[src/rtl/seq_mult_ctrl.sv]
// Control FSM for a shift-add sequential multiplier: sequences load, per-bit
// add-test and shift, owns the iteration counter, start/done handshake and abort.
module seq_mult_ctrl #(
  parameter int WIDTH = 4,
  parameter int CNT_W = $clog2(WIDTH + 1)
) (
  input  logic             clk,
  input  logic             clr,
  input  logic             start,
  input  logic             abort,
  input  logic             q0,
  output logic             ld_a,
  output logic             ld_b,
  output logic             clr_p,
  output logic             add_en,
  output logic             shift,
  output logic             busy,
  output logic             done,
  output logic [CNT_W-1:0] cnt
);

  typedef enum logic [2:0] {
    S_IDLE  = 3'd0,
    S_LOAD  = 3'd1,
    S_CALC  = 3'd2,
    S_SHIFT = 3'd3,
    S_DONE  = 3'd4
  } state_e;

  state_e           state_q, state_d;
  logic [CNT_W-1:0] cnt_q, cnt_d;

  always_ff @(posedge clk or negedge clr) begin
    if (!clr) begin
      state_q <= S_IDLE;
      cnt_q   <= '0;
    end else begin
      state_q <= state_d;
      cnt_q   <= cnt_d;
    end
  end

  always_comb begin
    state_d = state_q;
    cnt_d   = cnt_q;
    ld_a    = 1'b0;
    ld_b    = 1'b0;
    clr_p   = 1'b0;
    add_en  = 1'b0;
    shift   = 1'b0;
    busy    = 1'b0;
    done    = 1'b0;

    case (state_q)
      S_IDLE: begin
        if (start) state_d = S_LOAD;
      end
      S_LOAD: begin
        ld_a    = 1'b1;
        ld_b    = 1'b1;
        clr_p   = 1'b1;
        busy    = 1'b1;
        cnt_d   = CNT_W'(WIDTH);
        state_d = S_CALC;
      end
      S_CALC: begin
        add_en  = q0;
        busy    = 1'b1;
        state_d = S_SHIFT;
      end
      S_SHIFT: begin
        shift = 1'b1;
        busy  = 1'b1;
        // Exit on cnt==1 so the decrement below can never wrap past zero.
        if (cnt_q != '0) cnt_d = cnt_q - CNT_W'(1);
        state_d = (cnt_q == CNT_W'(1)) ? S_DONE : S_CALC;
      end
      S_DONE: begin
        done    = 1'b1;
        cnt_d   = '0;
        state_d = S_IDLE;
      end
      default: begin
        state_d = S_IDLE;
        cnt_d   = '0;
      end
    endcase

    // Abort overrides every other transition, but only while working.
    if (abort && (state_q == S_LOAD || state_q == S_CALC || state_q == S_SHIFT)) begin
      state_d = S_IDLE;
      cnt_d   = '0;
    end
  end

  assign cnt = cnt_q;

endmodule

[config.mk]
export PLATFORM = asap7
export DESIGN_NAME = seq_mult_ctrl
export DESIGN_NICKNAME = d
export VERILOG_FILES = /design/src/rtl/seq_mult_ctrl.sv
export SDC_FILE = /design/constraint.sdc
export NUM_CORES = 1
export LEC_CHECK = 0
export BUFFER_PORTS_ARGS = -buffer_cell BUFx2_ASAP7_75t_R
export CORE_AREA = 1 1 5.1 5.3
export CORNER = BC
export DETAILED_ROUTE_END_ITERATION = 10
export DIE_AREA = 0 0 6.1 6.3
export SLEW_MARGIN = 30
export SYNTH_ARGS = -nofsm -noshare
export SYNTH_HDL_FRONTEND = slang
export SYNTH_SLANG_ARGS = --single-unit
[constraint.sdc]
# times in ps, capacitances in fF
create_clock -name clk -period 180 [get_ports clk]
set_input_delay 9 -clock clk [delete_from_list [all_inputs] [get_ports clk]]
set_output_delay 9 -clock clk [all_outputs]
set_load 1 [all_outputs]
* Yosys cells after proc, flatten, opt, wreduce, memory -nomap -nowiden
Index checks and enable logic that the tools add are counted.
** Operators by class
- $add $sub $neg :: 1
- Eq/ne operators :: 8
- Mux-type cells :: 12
- Reduce and logical (&&, ||, !) cells :: 8
** Operator list (number)
- two-way mux 3 bit :: 5
- case mux 3 bit (4 select lines) :: 1
- case mux 3 bit (3 select lines) :: 1
- equality test 3 x 1 -> 1 bit (second input constant) :: 2
- equality test 3 x 2 -> 1 bit (second input constant) :: 2
- two-way mux 1 bit :: 5
- equality test 3 bit (second input constant) :: 1
- logical NOT 3 bit :: 1
- inequality test 3 x 2 -> 1 bit (second input constant) :: 1
- inequality test 3 bit (second input constant) :: 1
- nonzero test 3 bit :: 1
- OR reduction 3 bit :: 1
- subtractor 3 x 1 -> 3 bit (second input constant) :: 1
- logical OR 1 bit :: 2
- inequality test 2 x 1 -> 1 bit (second input constant) :: 1
- AND reduction 2 bit :: 1
- OR reduction 2 bit :: 1
- logical AND 1 bit :: 1
** Storage, ports and cells
- Register bits :: 6
- Input port bits :: 5
- Word-level logic and storage cells :: 31

* Longest topological paths before layout
Gate-level depths: netlist of the first run.
- Depth in word-level cells :: 6
- Mapped depth :: 3

* Worst setup path before layout of the first run
OpenSTA, ideal clock, no wires.
- Path kind :: register to register
- From :: register state_q[1]
- To :: register cnt_q[1] (netlist: cnt[1])
- Arrival time :: 117.2 ps
- Data required time :: 165.2 ps
- Setup slack :: 47.9 ps
- Cell stages (with the launch flop) :: 4
- Path buffers :: 0
- Clock period less this slack :: 132.1 ps
- Cell sequence :: DFFASRHQNx1 -> NOR2x1 -> AND5x1 -> AO221x2
** On the way
- Longest elaborated chain between the ends :: 6
** Ends and longest elaborated chain
- from (decl) :: RTL line 30 : state_e state_q, state_d;
- from (signal assigned) :: RTL line 38 : state_q <= state_d;
- equality test 3 x 1 -> 1 bit / equality test 3 x 2 -> 1 bit (equally long branches) :: RTL line 54, 90
- logical OR 1 bit (2 in a row) :: RTL line 90 : if (abort && (state_q == S_LOAD || state_q == S_CALC || state_q == S_SHIFT)) begin
- logical AND 1 bit :: RTL line 90
- inequality test 3 x 2 -> 1 bit (no source line) / inequality test 2 x 1 -> 1 bit (equally long branches)
- AND reduction 2 bit (no source line)
- to (signal assigned) :: RTL line 39 : cnt_q <= cnt_d;
- to (decl) :: RTL line 31 : logic [CNT_W-1:0] cnt_q, cnt_d;
Several ways; a longest one is shown, not always the timed one.
A chain may end at the register's enable or synchronous reset.

* Worst setup path in the final report of the first run
- From :: register state_q[1]
- To :: output add_en
** On the way
- Longest elaborated chain between the ends :: 2
** Ends and longest elaborated chain
- equality test 3 x 2 -> 1 bit :: RTL line 54 : case (state_q)
- two-way mux 1 bit :: RTL line 54
- to (decl) :: RTL line 15 : output logic add_en,
Every way passes these cells.

==> impl_results.md, run 1 <==
- Die Y: 6.30 um
- Layout cell share with drive strength beyond 1: 48.4%
- CTS buffer count: 3
- Initial Util: 32.1%
- Non-Filler Instances: 92
- DR iter-0 viols: 7
- Die ar.: 38.4 um2
- Dpl cells: 86
- Pwr per Cell Area: 23300 nW/um2
- CP max FO: 7
- FF/Latch Area: 2.27 um2
- CTS tree: built
- Outcome: completed
- Worst slew pin tran: 52.3 ps
- Ant. Diodes: 0
- Final instance area: 7.52 um2
- Routability congestion estimate: 0.457
- TritonRoute pass-1 iters: 3
- Core ar.: 16.4 um2
- Ports: 15
- IO buf count: 14
- Power Total: 0.176 mW
- Slowest cell on crit path: DFFASRHQNx1
- Cell variety after synth: 18
- Slowest stage delay, CP: 59 ps
- Largest area contributor in the netlist: DFFASRHQNx1
- Vias per inst: 4.79
- Synth warn: 1
- Area contributors post-synth: DFFASRHQNx1, AND3x1, AND5x1, AO32x1, OA21x2
- Fill cells: 102
- Unrepaired setup endpoints after global routing: no
- H-tree levels: 1
- Max-Cap Viols: 0
- Final core area utilization: 45.9%
- Synth Area per Inst: 0.132 um2
- Setup_tns: 0 ps
- Setup Viol. Count Final: 0
- Area of the multi-input gates: 2.30 um2
- Vias: 441
- Post-CTS sizing: 0
- NumNets Final: 69
- Post-route DRC: 0
- Clk_skew: 1.16 ps
- Vias in the first global route: 433
- Rel. slew slack: 83.7%
- Critical Path RT: 171 ps
- R2R Setup Slk: 42 ps
- Crit end category: primary output
- P&R area growth vs syn: 42.9%
- Max VDD drop: 4390 uV
- CP startpoint kind: register
- First-pass GRT wire length: 189 um
- Pin count of the biggest net entering global routing: 11
- Fin. Hold Viols: 0
- Share of the synthesized area in the top cell type: 43.2%
- GRT Total Usage: 3.97%
- Synthesized area: 5.26 um2
- Lkg Pwr: 3.34 nW
- Worst skew pair latency: 26 ps
- Pins Over Slew Limit: 0
- DIE WIDTH: 6.10 um
- Cell chain of the critical path: INVx2 -> AND4x2 -> BUFx2
- Seq/Total Area, Yosys: 43.2%
- Critical path arrival: 148 ps
- Clock slew at reported path FFs: 10 ps
- Clock sink count: 6
- Routed wire length: 115 um
- Site Rows: 15
- Placed Area: 7.09 um2
- Detail Placement HPWL: 90.5 um
- Min-Delay Path Class: primary input to async pin
- Post-Synthesis Cells: 40
- Post-CTS Setup Bufs: 0
- Routed len/inst: 1.25 um
- Final antenna-violating net count: 0
- Critical path type: register to primary output
- Crit share post-route: 87.0%
- Max Root-Sink Buffers: 2
- Gr ovfl total: 0
- Final min period: 157 ps
- Register bit count reported by yosys: 6
- Fmax: 6.38 GHz
- Root Driver: BUFx2
layer usage:
metal	wire, um	global-route usage (%)
M7	0	0
M6	0	0
M5	6	2.83
M4	9	1.72
M3	51	6.51
M2	48	8.76
final timing paths:
| check | startpoint | end | depth (start not counted) |
|---|---|---|---|
| max | state_q[1]$_DFFE_PN0P_ | add_en | 3 |
| min | clr | state_q[0]$_DFFE_PN0P_ | 3 |
| max reg2reg | state_q[1]$_DFFE_PN0P_ | cnt[1]$_DFFE_PN0P_ | 3 |
| min reg2reg | cnt[2]$_DFFE_PN0P_ | cnt[2]$_DFFE_PN0P_ | 2 |
| max in group asynchronous | clr | cnt[0]$_DFFE_PN0P_ | 3 |
| min in group clk | abort | state_q[1]$_DFFE_PN0P_ | 3 |
state kept, by name, indices dropped and copies added (netlist names):
register and cells:
cnt 3, state_q 3
critical path, delay by kind of cell (launching register included):
| family | cells | cell delay, ps |
|---|---|---|
| AND/OR/NAND/NOR | 1 | 27 |
| flip-flops | 1 | 59 |
| buffers and inverters | 2 | 34 |
kinds of logic after synthesis:
family,Yosys count,synth area share [%]
other cells,1,0.831
simple gates,17,30.2
compound gates,6,13.6
flops,6,43.2
buf+inv,10,12.2
per-stage QoR:
stage          hold slack [ps]  setup WS, ps
3_3_place_gp              13.7          45.6
3_5_place_dp              14.3          44.2
2_1_floorplan            -7.90          47.9
4_1_cts                  0.270          23.8
6_report                 0.991          23.4
5_1_grt                   1.40          18.9
what timing repair did:
| item | in CTS | in global routing |
|---|---|---|
| endpoints found under the hold margin | 7 | 0 |
| hold buffers | 3 | 0 |
| setup endpoints to repair | 0 | 0 |
where the power goes:
group | internal [mW] | total (mW) | switching, mW
combinational | 0.0395 | 0.0743 | 0.0348
clock | 0.0221 | 0.0404 | 0.0183
sequential | 0.0472 | 0.0609 | 0.0137
cell usage after synthesis:
library cell / instances
INVx1: 4
INVx2: 3
OA211x2: 1
OA21x2: 2
OR4x1: 1
AO221x2: 1
AND3x1: 6
AO32x1: 2
AND2x2: 2
DFFASRHQNx1: 6
TIEHIx1: 1
BUFx6f: 1
NAND2x1: 2
BUFx2: 2
NOR2x1: 2
AND4x2: 1
OR3x1: 1
AND5x1: 2
cell type report:
type	instances	area share, %
sequential	6	30.2
clock buffer	3	2.91
tap	30	11.6
multi-input combinational	23	30.6
timing repair buffer	17	16.5
tie	6	3.49
inverter	7	4.65
cells in the final DEF (no fill, tap or decap):
master | Yosys | layout
AO32x1 | 2 | 2
AND5x1 | 2 | 2
AND2x2 | 2 | 2
INVx1 | 4 | 4
BUFx2 | 2 | 20
AND3x1 | 6 | 6
AO221x2 | 1 | 1
AND4x2 | 1 | 1
INVx2 | 3 | 3
OR4x1 | 1 | 1
OR3x1 | 1 | 1
OA211x2 | 1 | 1
OA21x2 | 2 | 2
TIEHIx1 | 1 | 6
NAND2x1 | 2 | 2
DFFASRHQNx1 | 6 | 6
NOR2x1 | 2 | 2
Power figures use the tool's default switching activity.
==> run 2: changes to the inputs <==
Settings changed: RECOVER_POWER set to 100, REMOVE_ABC_BUFFERS set to 1.
==> run 2 against run 1 <==
Effect of this change:
- utilization shrank 0.27 points
- cell count is the same
- clock power grew 1%
- count of clock-buffer cells in the layout is the same
- sequential cell count is the same
- combinational power is essentially flat
- global-route usage grew 0.12 points
- sequential share of layout area grew 0.18 points
==> impl_results.md, run 2 (same netlist as run 1, synthesis figures left out) <==
- Core ar.: 16.4 um2 (unchanged)
- Final min period: 162 ps (+5.82 ps)
- Ant. Diodes: 0 (unchanged)
- CP max FO: 7 (unchanged)
- Most frequent cells in the layout: BUFx2, INVx1, AND3x1, DFFASRHQNx1, TIEHIx1
- Routed wire length: 117 um (+1.7%)
- Clk_skew: 0.933 ps (-0.230 ps)
- Sw Share: 37.9% (-0.11 points)
- Max Root-Sink Buffers: 2 (unchanged)
- Final antenna-violating net count: 0 (unchanged)
- Post-route DRC: 0 (unchanged)
- Placed Area: 7.09 um2 (unchanged)
- Root Driver: BUFx2
- Lkg Pwr: 3.29 nW (-1.5%)
- Setup Viol. Count Final: 0 (unchanged)
- Clock sink count: 6 (unchanged)
- M4 wire length: 14 um (+56%)
- H-tree levels: 1 (unchanged)
- Pwr per Cell Area: 23400 nW/um2 (+0.19%)
- Fmax: 6.16 GHz (-3.6%)
- Crit end category: primary output
- Vias per inst: 4.86 (+1.4%)
- Max-Cap Viols: 0 (unchanged)
- Outcome: completed
- Unrepaired setup endpoints after global routing: no
- Initial Util: 32.1% (unchanged)
- Worst skew pair latency: 26 ps (about the same)
- Worst path buffer plus inverter count: 2 (unchanged)
- Final instance area: 7.48 um2 (-0.58%)
- NumNets Final: 69 (unchanged)
- Routability congestion estimate: 0.482 (+5.3%)
- Die Y: 6.30 um (unchanged)
- Rel. slew slack: 83.6% (-0.094 points)
- Setup_tns: 0 ps (unchanged)
- GRT Total Usage: 4.09% (+0.12 points)
- CP startpoint kind: register
- Pin count of the biggest net entering global routing: 11 (unchanged)
- P_sw: 0.0663 mW (-0.69%)
- WL M3: 49 um (-3.9%)
- TritonRoute pass-1 iters: 2 (-1)
- Final core area utilization: 45.6% (-0.27 points)
- Wl on M2: 45 um (-6.3%)
- Reg power frac: 34.3% (-0.4 points)
- CTS tree: built
- Min-Delay Path Class: primary input to async pin
- Internal power: 0.109 mW (-0.22%)
- Area of the multi-input gates: 2.30 um2 (unchanged)
- P&R area growth vs syn: 42.1%
- Worst slew pin tran: 52.6 ps (+0.300 ps)
- Crit share post-route: 90.2% (+3.2 points)
- Layout cell share with drive strength beyond 1: 43.5% (-4.8 points)
- Combinational fraction of design power: 42.3% (about the same)
- Clock power frac: 23.4% (+0.4 points)
- DIE WIDTH: 6.10 um (unchanged)
- Critical path arrival: 153 ps (+6 ps)
- Site Rows: 15 (unchanged)
- Vias: 447 (+1.4%)
- Critical Path RT: 171 ps (about the same)
- Max VDD drop: 4140 uV (-5.8%)
- Critical path type: register to primary output
- DR iter-0 viols: 15 (+8)
- Gr ovfl total: 0 (unchanged)
- Fill cells: 98 (-3.9%)
- Pins Over Slew Limit: 0 (unchanged)
- Slowest stage delay, CP: 56 ps (-2 ps)
- Vias in the first global route: 426 (-1.6%)
- CTS buffer count: 3 (unchanged)
- Ports: 15 (unchanged)
- Most common cell after layout, fill and taps aside: BUFx2
- Slowest cell on crit path: DFFASRHQNx1
- Cell chain of the critical path: INVx1 -> AND4x2 -> BUFx2
- IO buf count: 14 (unchanged)
- Routed len/inst: 1.27 um (+1.7%)
- Fin. Hold Viols: 0 (unchanged)
- FF/Latch Area: 2.27 um2 (unchanged)
- Detail Placement HPWL: 87.1 um (-3.8%)
- Largest delay share family, worst path: flip-flops
- Die ar.: 38.4 um2 (unchanged)
- First-pass GRT wire length: 190 um (+0.53%)
- Clock slew at reported path FFs: 10 ps (about the same)
## run 2: timing repair
action,4_1_cts,5_1_grt
hold endpoints to repair,7,0
gates resized for setup,0,0
hold buffers,3,0
setup buffers,0,0
## run 2: per-layer routing
metal / global-route usage [%] / vias up / share of wire, %
M1: - / 177 / -
M2: 7.87 / 238 / 38
M3: 7.08 / 27 / 42
M4: 2.18 / 5 / 12
M5: 3.26 / 0 / 6.0
M6: 0 / 0 / 0
M7: 0 / - / 0
## run 2: worst paths after layout
check	startpoint	endpoint	slack [ps]	cells past startpoint
max	state_q[1]$_DFFE_PN0P_	add_en	18	3
min reg2reg	cnt[2]$_DFFE_PN0P_	cnt[2]$_DFFE_PN0P_	56	2
max reg2reg	state_q[1]$_DFFE_PN0P_	state_q[1]$_DFFE_PN0P_	43	3
max in group asynchronous	clr	state_q[0]$_DFFE_PN0P_	168	3
min in group clk	abort	state_q[1]$_DFFE_PN0P_	5	3
min	clr	cnt[1]$_DFFE_PN0P_	0.4	3
## run 2: cell type report
| class | instances | area share [%] |
|---|---|---|
| clock buffer | 3 | 2.92 |
| tie | 6 | 3.51 |
| multi-input combinational | 23 | 30.8 |
| timing repair buffer | 17 | 16.6 |
| inverter | 7 | 4.09 |
| tap | 30 | 11.7 |
| sequential | 6 | 30.4 |
## run 2: power groups by stage
stage,logic (mW),registers (mW),clock network [mW]
2_1_floorplan,0.0490,0.0596,0
4_1_cts,0.0747,0.0607,0.0411
3_3_place_gp,0.0736,0.0613,0
5_1_grt,0.0779,0.0607,0.0434
3_5_place_dp,0.0729,0.0612,0
6_report,0.0740,0.0600,0.0409
## run 2: per-stage QoR
step | total power, mW | worst slack, ps | std cells | hold WS [ps]
after floorplan | 0.109 | 47.7 | 42 | -7.90
after global placement | 0.135 | 45.7 | 86 | 13.8
after detailed placement | 0.134 | 44.0 | 86 | 14.3
after CTS | 0.176 | 24.9 | 92 | 0.344
after global routing | 0.182 | 13.1 | 92 | 0.520
final | 0.175 | 17.6 | 92 | 0.446
## run 2: tightest hold or removal path, delay by kind of cell
kind                   cells  cell delay [ps]
buffers and inverters      3               40
==> run 3: changes to the inputs <==
Settings changed: CORE_AREA 1 1 5.1 5.3 to 3 3 7.1 7.3, DIE_AREA 0 0 6.1 6.3 to 0 0 10.1 10.3.
==> run 3 against run 2 <==
Effect of this change:
- maximum frequency is 0.69% lower
- sequential power is 1% lower
- first-iteration DRC count shrank 53%
- critical path depth stayed put
- combinational power is 2% higher
- sequential cell count is the same
- utilization increased by 0.44 points
- die area rose to 2.7 times the previous value
- global-route usage shrank 2.3 points
- clock power barely moved
- setup slack got worse by 1.1 ps
- non-clock buffer count up 1
- critical path type unchanged
- highest routed layer unchanged
==> impl_results.md, run 3 (same netlist as run 1, synthesis figures left out) <==
- Post-CTS Setup Bufs: 0 (unchanged)
- Worst skew pair latency: 27 ps (about the same)
- Hold Slack: 4.28 ps (+3.84 ps)
- Unrepaired setup endpoints after global routing: no
- Cell chain of the critical path: INVx1 -> AND4x2 -> BUFx2
- Max Root-Sink Buffers: 2 (unchanged)
- Most common cell after layout, fill and taps aside: BUFx2
- Gr ovfl total: 0 (unchanged)
- Vias: 441 (-1.3%)
- Root Driver: BUFx2
- Initial Util: 32.1% (unchanged)
- Core ar.: 16.4 um2 (unchanged)
- Die ar.: 104 um2 (+170%)
- Routed len/inst: 1.48 um (+17%)
- Rel. slew slack: 83.7% (about the same)
- Layout cell share with drive strength beyond 1: 44.4% (+0.90 points)
- Post-route DRC: 0 (unchanged)
- IO buf count: 14 (unchanged)
- Routability congestion estimate: 0.458 (-4.9%)
- NumNets Final: 70 (+1.4%)
- Clock slew at reported path FFs: 9 ps (about the same)
- Max VDD drop: 4520 uV (+9.3%)
- Placed Area: 7.09 um2 (unchanged)
- Min-Delay Path Class: primary input to register
- Lkg Pwr: 3.33 nW (+1.3%)
- Clock sink count: 6 (unchanged)
- Slowest stage delay, CP: 56 ps (about the same)
- Critical path arrival: 155 ps (about the same)
- Max-Cap Viols: 0 (unchanged)
- Outcome: completed
- Ports: 15 (unchanged)
- Final min period: 164 ps (+1.13 ps)
- Vias per inst: 4.74 (-2.4%)
- Crit end category: primary output
- Ant. Diodes: 0 (unchanged)
- Final instance area: 7.55 um2 (+0.97%)
- Fin. Hold Viols: 0 (unchanged)
- DIE WIDTH: 10.1 um (+66%)
- Detail Placement HPWL: 115 um (+32%)
- Site Rows: 15 (unchanged)
- Setup_tns: 0 ps (unchanged)
- CP startpoint kind: register
- Worst slew pin tran: 52.3 ps (-0.242 ps)
- Fill cells: 109 (+11%)
- CP max FO: 7 (unchanged)
- Die Y: 10.3 um (+63%)
- Crit share post-route: 90.9% (+0.63 points)
- TritonRoute pass-1 iters: 2 (unchanged)
- Pin count of the biggest net entering global routing: 11 (unchanged)
- Vias in the first global route: 419 (-1.6%)
- CTS tree: built
- P&R area growth vs syn: 43.5%
- Final antenna-violating net count: 0 (unchanged)
- DR iter-0 viols: 7 (-8)
- GRT Total Usage: 1.77% (-2.3 points)
- Clk_skew: 0.953 ps (+0.0199 ps)
- Critical path type: register to primary output
- Slowest cell on crit path: DFFASRHQNx1
- H-tree levels: 1 (unchanged)
- Final core area utilization: 46.0% (+0.44 points)
- CTS buffer count: 3 (unchanged)
- Routed wire length: 138 um (+18%)
- Pins Over Slew Limit: 0 (unchanged)
- Pwr per Cell Area: 23300 nW/um2 (-0.43%)
- Fmax: 6.11 GHz (-0.69%)
- Area of the multi-input gates: 2.30 um2 (unchanged)
- First-pass GRT wire length: 217 um (+14%)
- Most frequent cells in the layout: BUFx2, INVx1, AND3x1, DFFASRHQNx1, TIEHIx1
- Setup Viol. Count Final: 0 (unchanged)
- FF/Latch Area: 2.27 um2 (unchanged)
- Critical Path RT: 171 ps (about the same)
run 3: changes by cell type in the layout (fill, tap and decap cells not counted):
| cell | previous run | this run |
|---|---|---|
| BUFx2 | 20 | 21 |
run 3: timing repair:
action	CTS	global route
hold buffers	4	0
endpoints found under the hold margin	7	0
resized for setup	0	0
run 3: per-layer routing:
metal | vias up | part of all wire (%) | global-route usage [%] | wire length [um]
M1 | 179 | - | - | -
M2 | 236 | 38 | 3.19 | 52
M3 | 20 | 29 | 1.82 | 40
M4 | 6 | 25 | 2.48 | 35
M5 | 0 | 7.2 | 1.79 | 10
M6 | 0 | 0 | 0 | 0
M7 | - | 0 | 0 | 0
run 3: area by class of cell:
type                    instances  share of cell area (%)
multi-input cells              23                    30.5
tie cells                       6                    3.47
clock buffers                   3                    2.90
inverters                       7                    4.05
flip-flops and latches          6                    30.1
repair buffers                 18                    17.4
well taps                      30                    11.6
run 3: final timing paths:
kind	start	end	slack [ps]	cells past startpoint
max reg2reg	state_q[1]$_DFFE_PN0P_	state_q[1]$_DFFE_PN0P_	42	3
max	state_q[1]$_DFFE_PN0P_	add_en	16	3
min in group asynchronous	clr	cnt[1]$_DFFE_PN0P_	12	4
min reg2reg	cnt[2]$_DFFE_PN0P_	cnt[2]$_DFFE_PN0P_	55	2
max in group asynchronous	clr	cnt[0]$_DFFE_PN0P_	157	4
min	abort	state_q[1]$_DFFE_PN0P_	4	3
run 3: report_power, final:
part           internal, mW  leakage, nW  switching [mW]
Combinational        0.0397         2.57          0.0360
Clock                0.0221        0.130          0.0186
Sequential           0.0472        0.633          0.0123
Total                 0.109         3.33          0.0669
run 3: critical path: cells and delay by family (launching register included):
family                 cells  cell delay (ps)
buffers and inverters      2               42
DFF                        1               56
and+or+nand+nor            1               29
run 3: metrics by stage:
step	worst slack, ps	power (mW)	instances
after floorplan	47.7	0.109	42
after global placement	45.8	0.137	86
after detailed placement	44.9	0.136	86
after CTS	24.0	0.179	93
after global routing	10.5	0.184	93
final	16.4	0.176	93
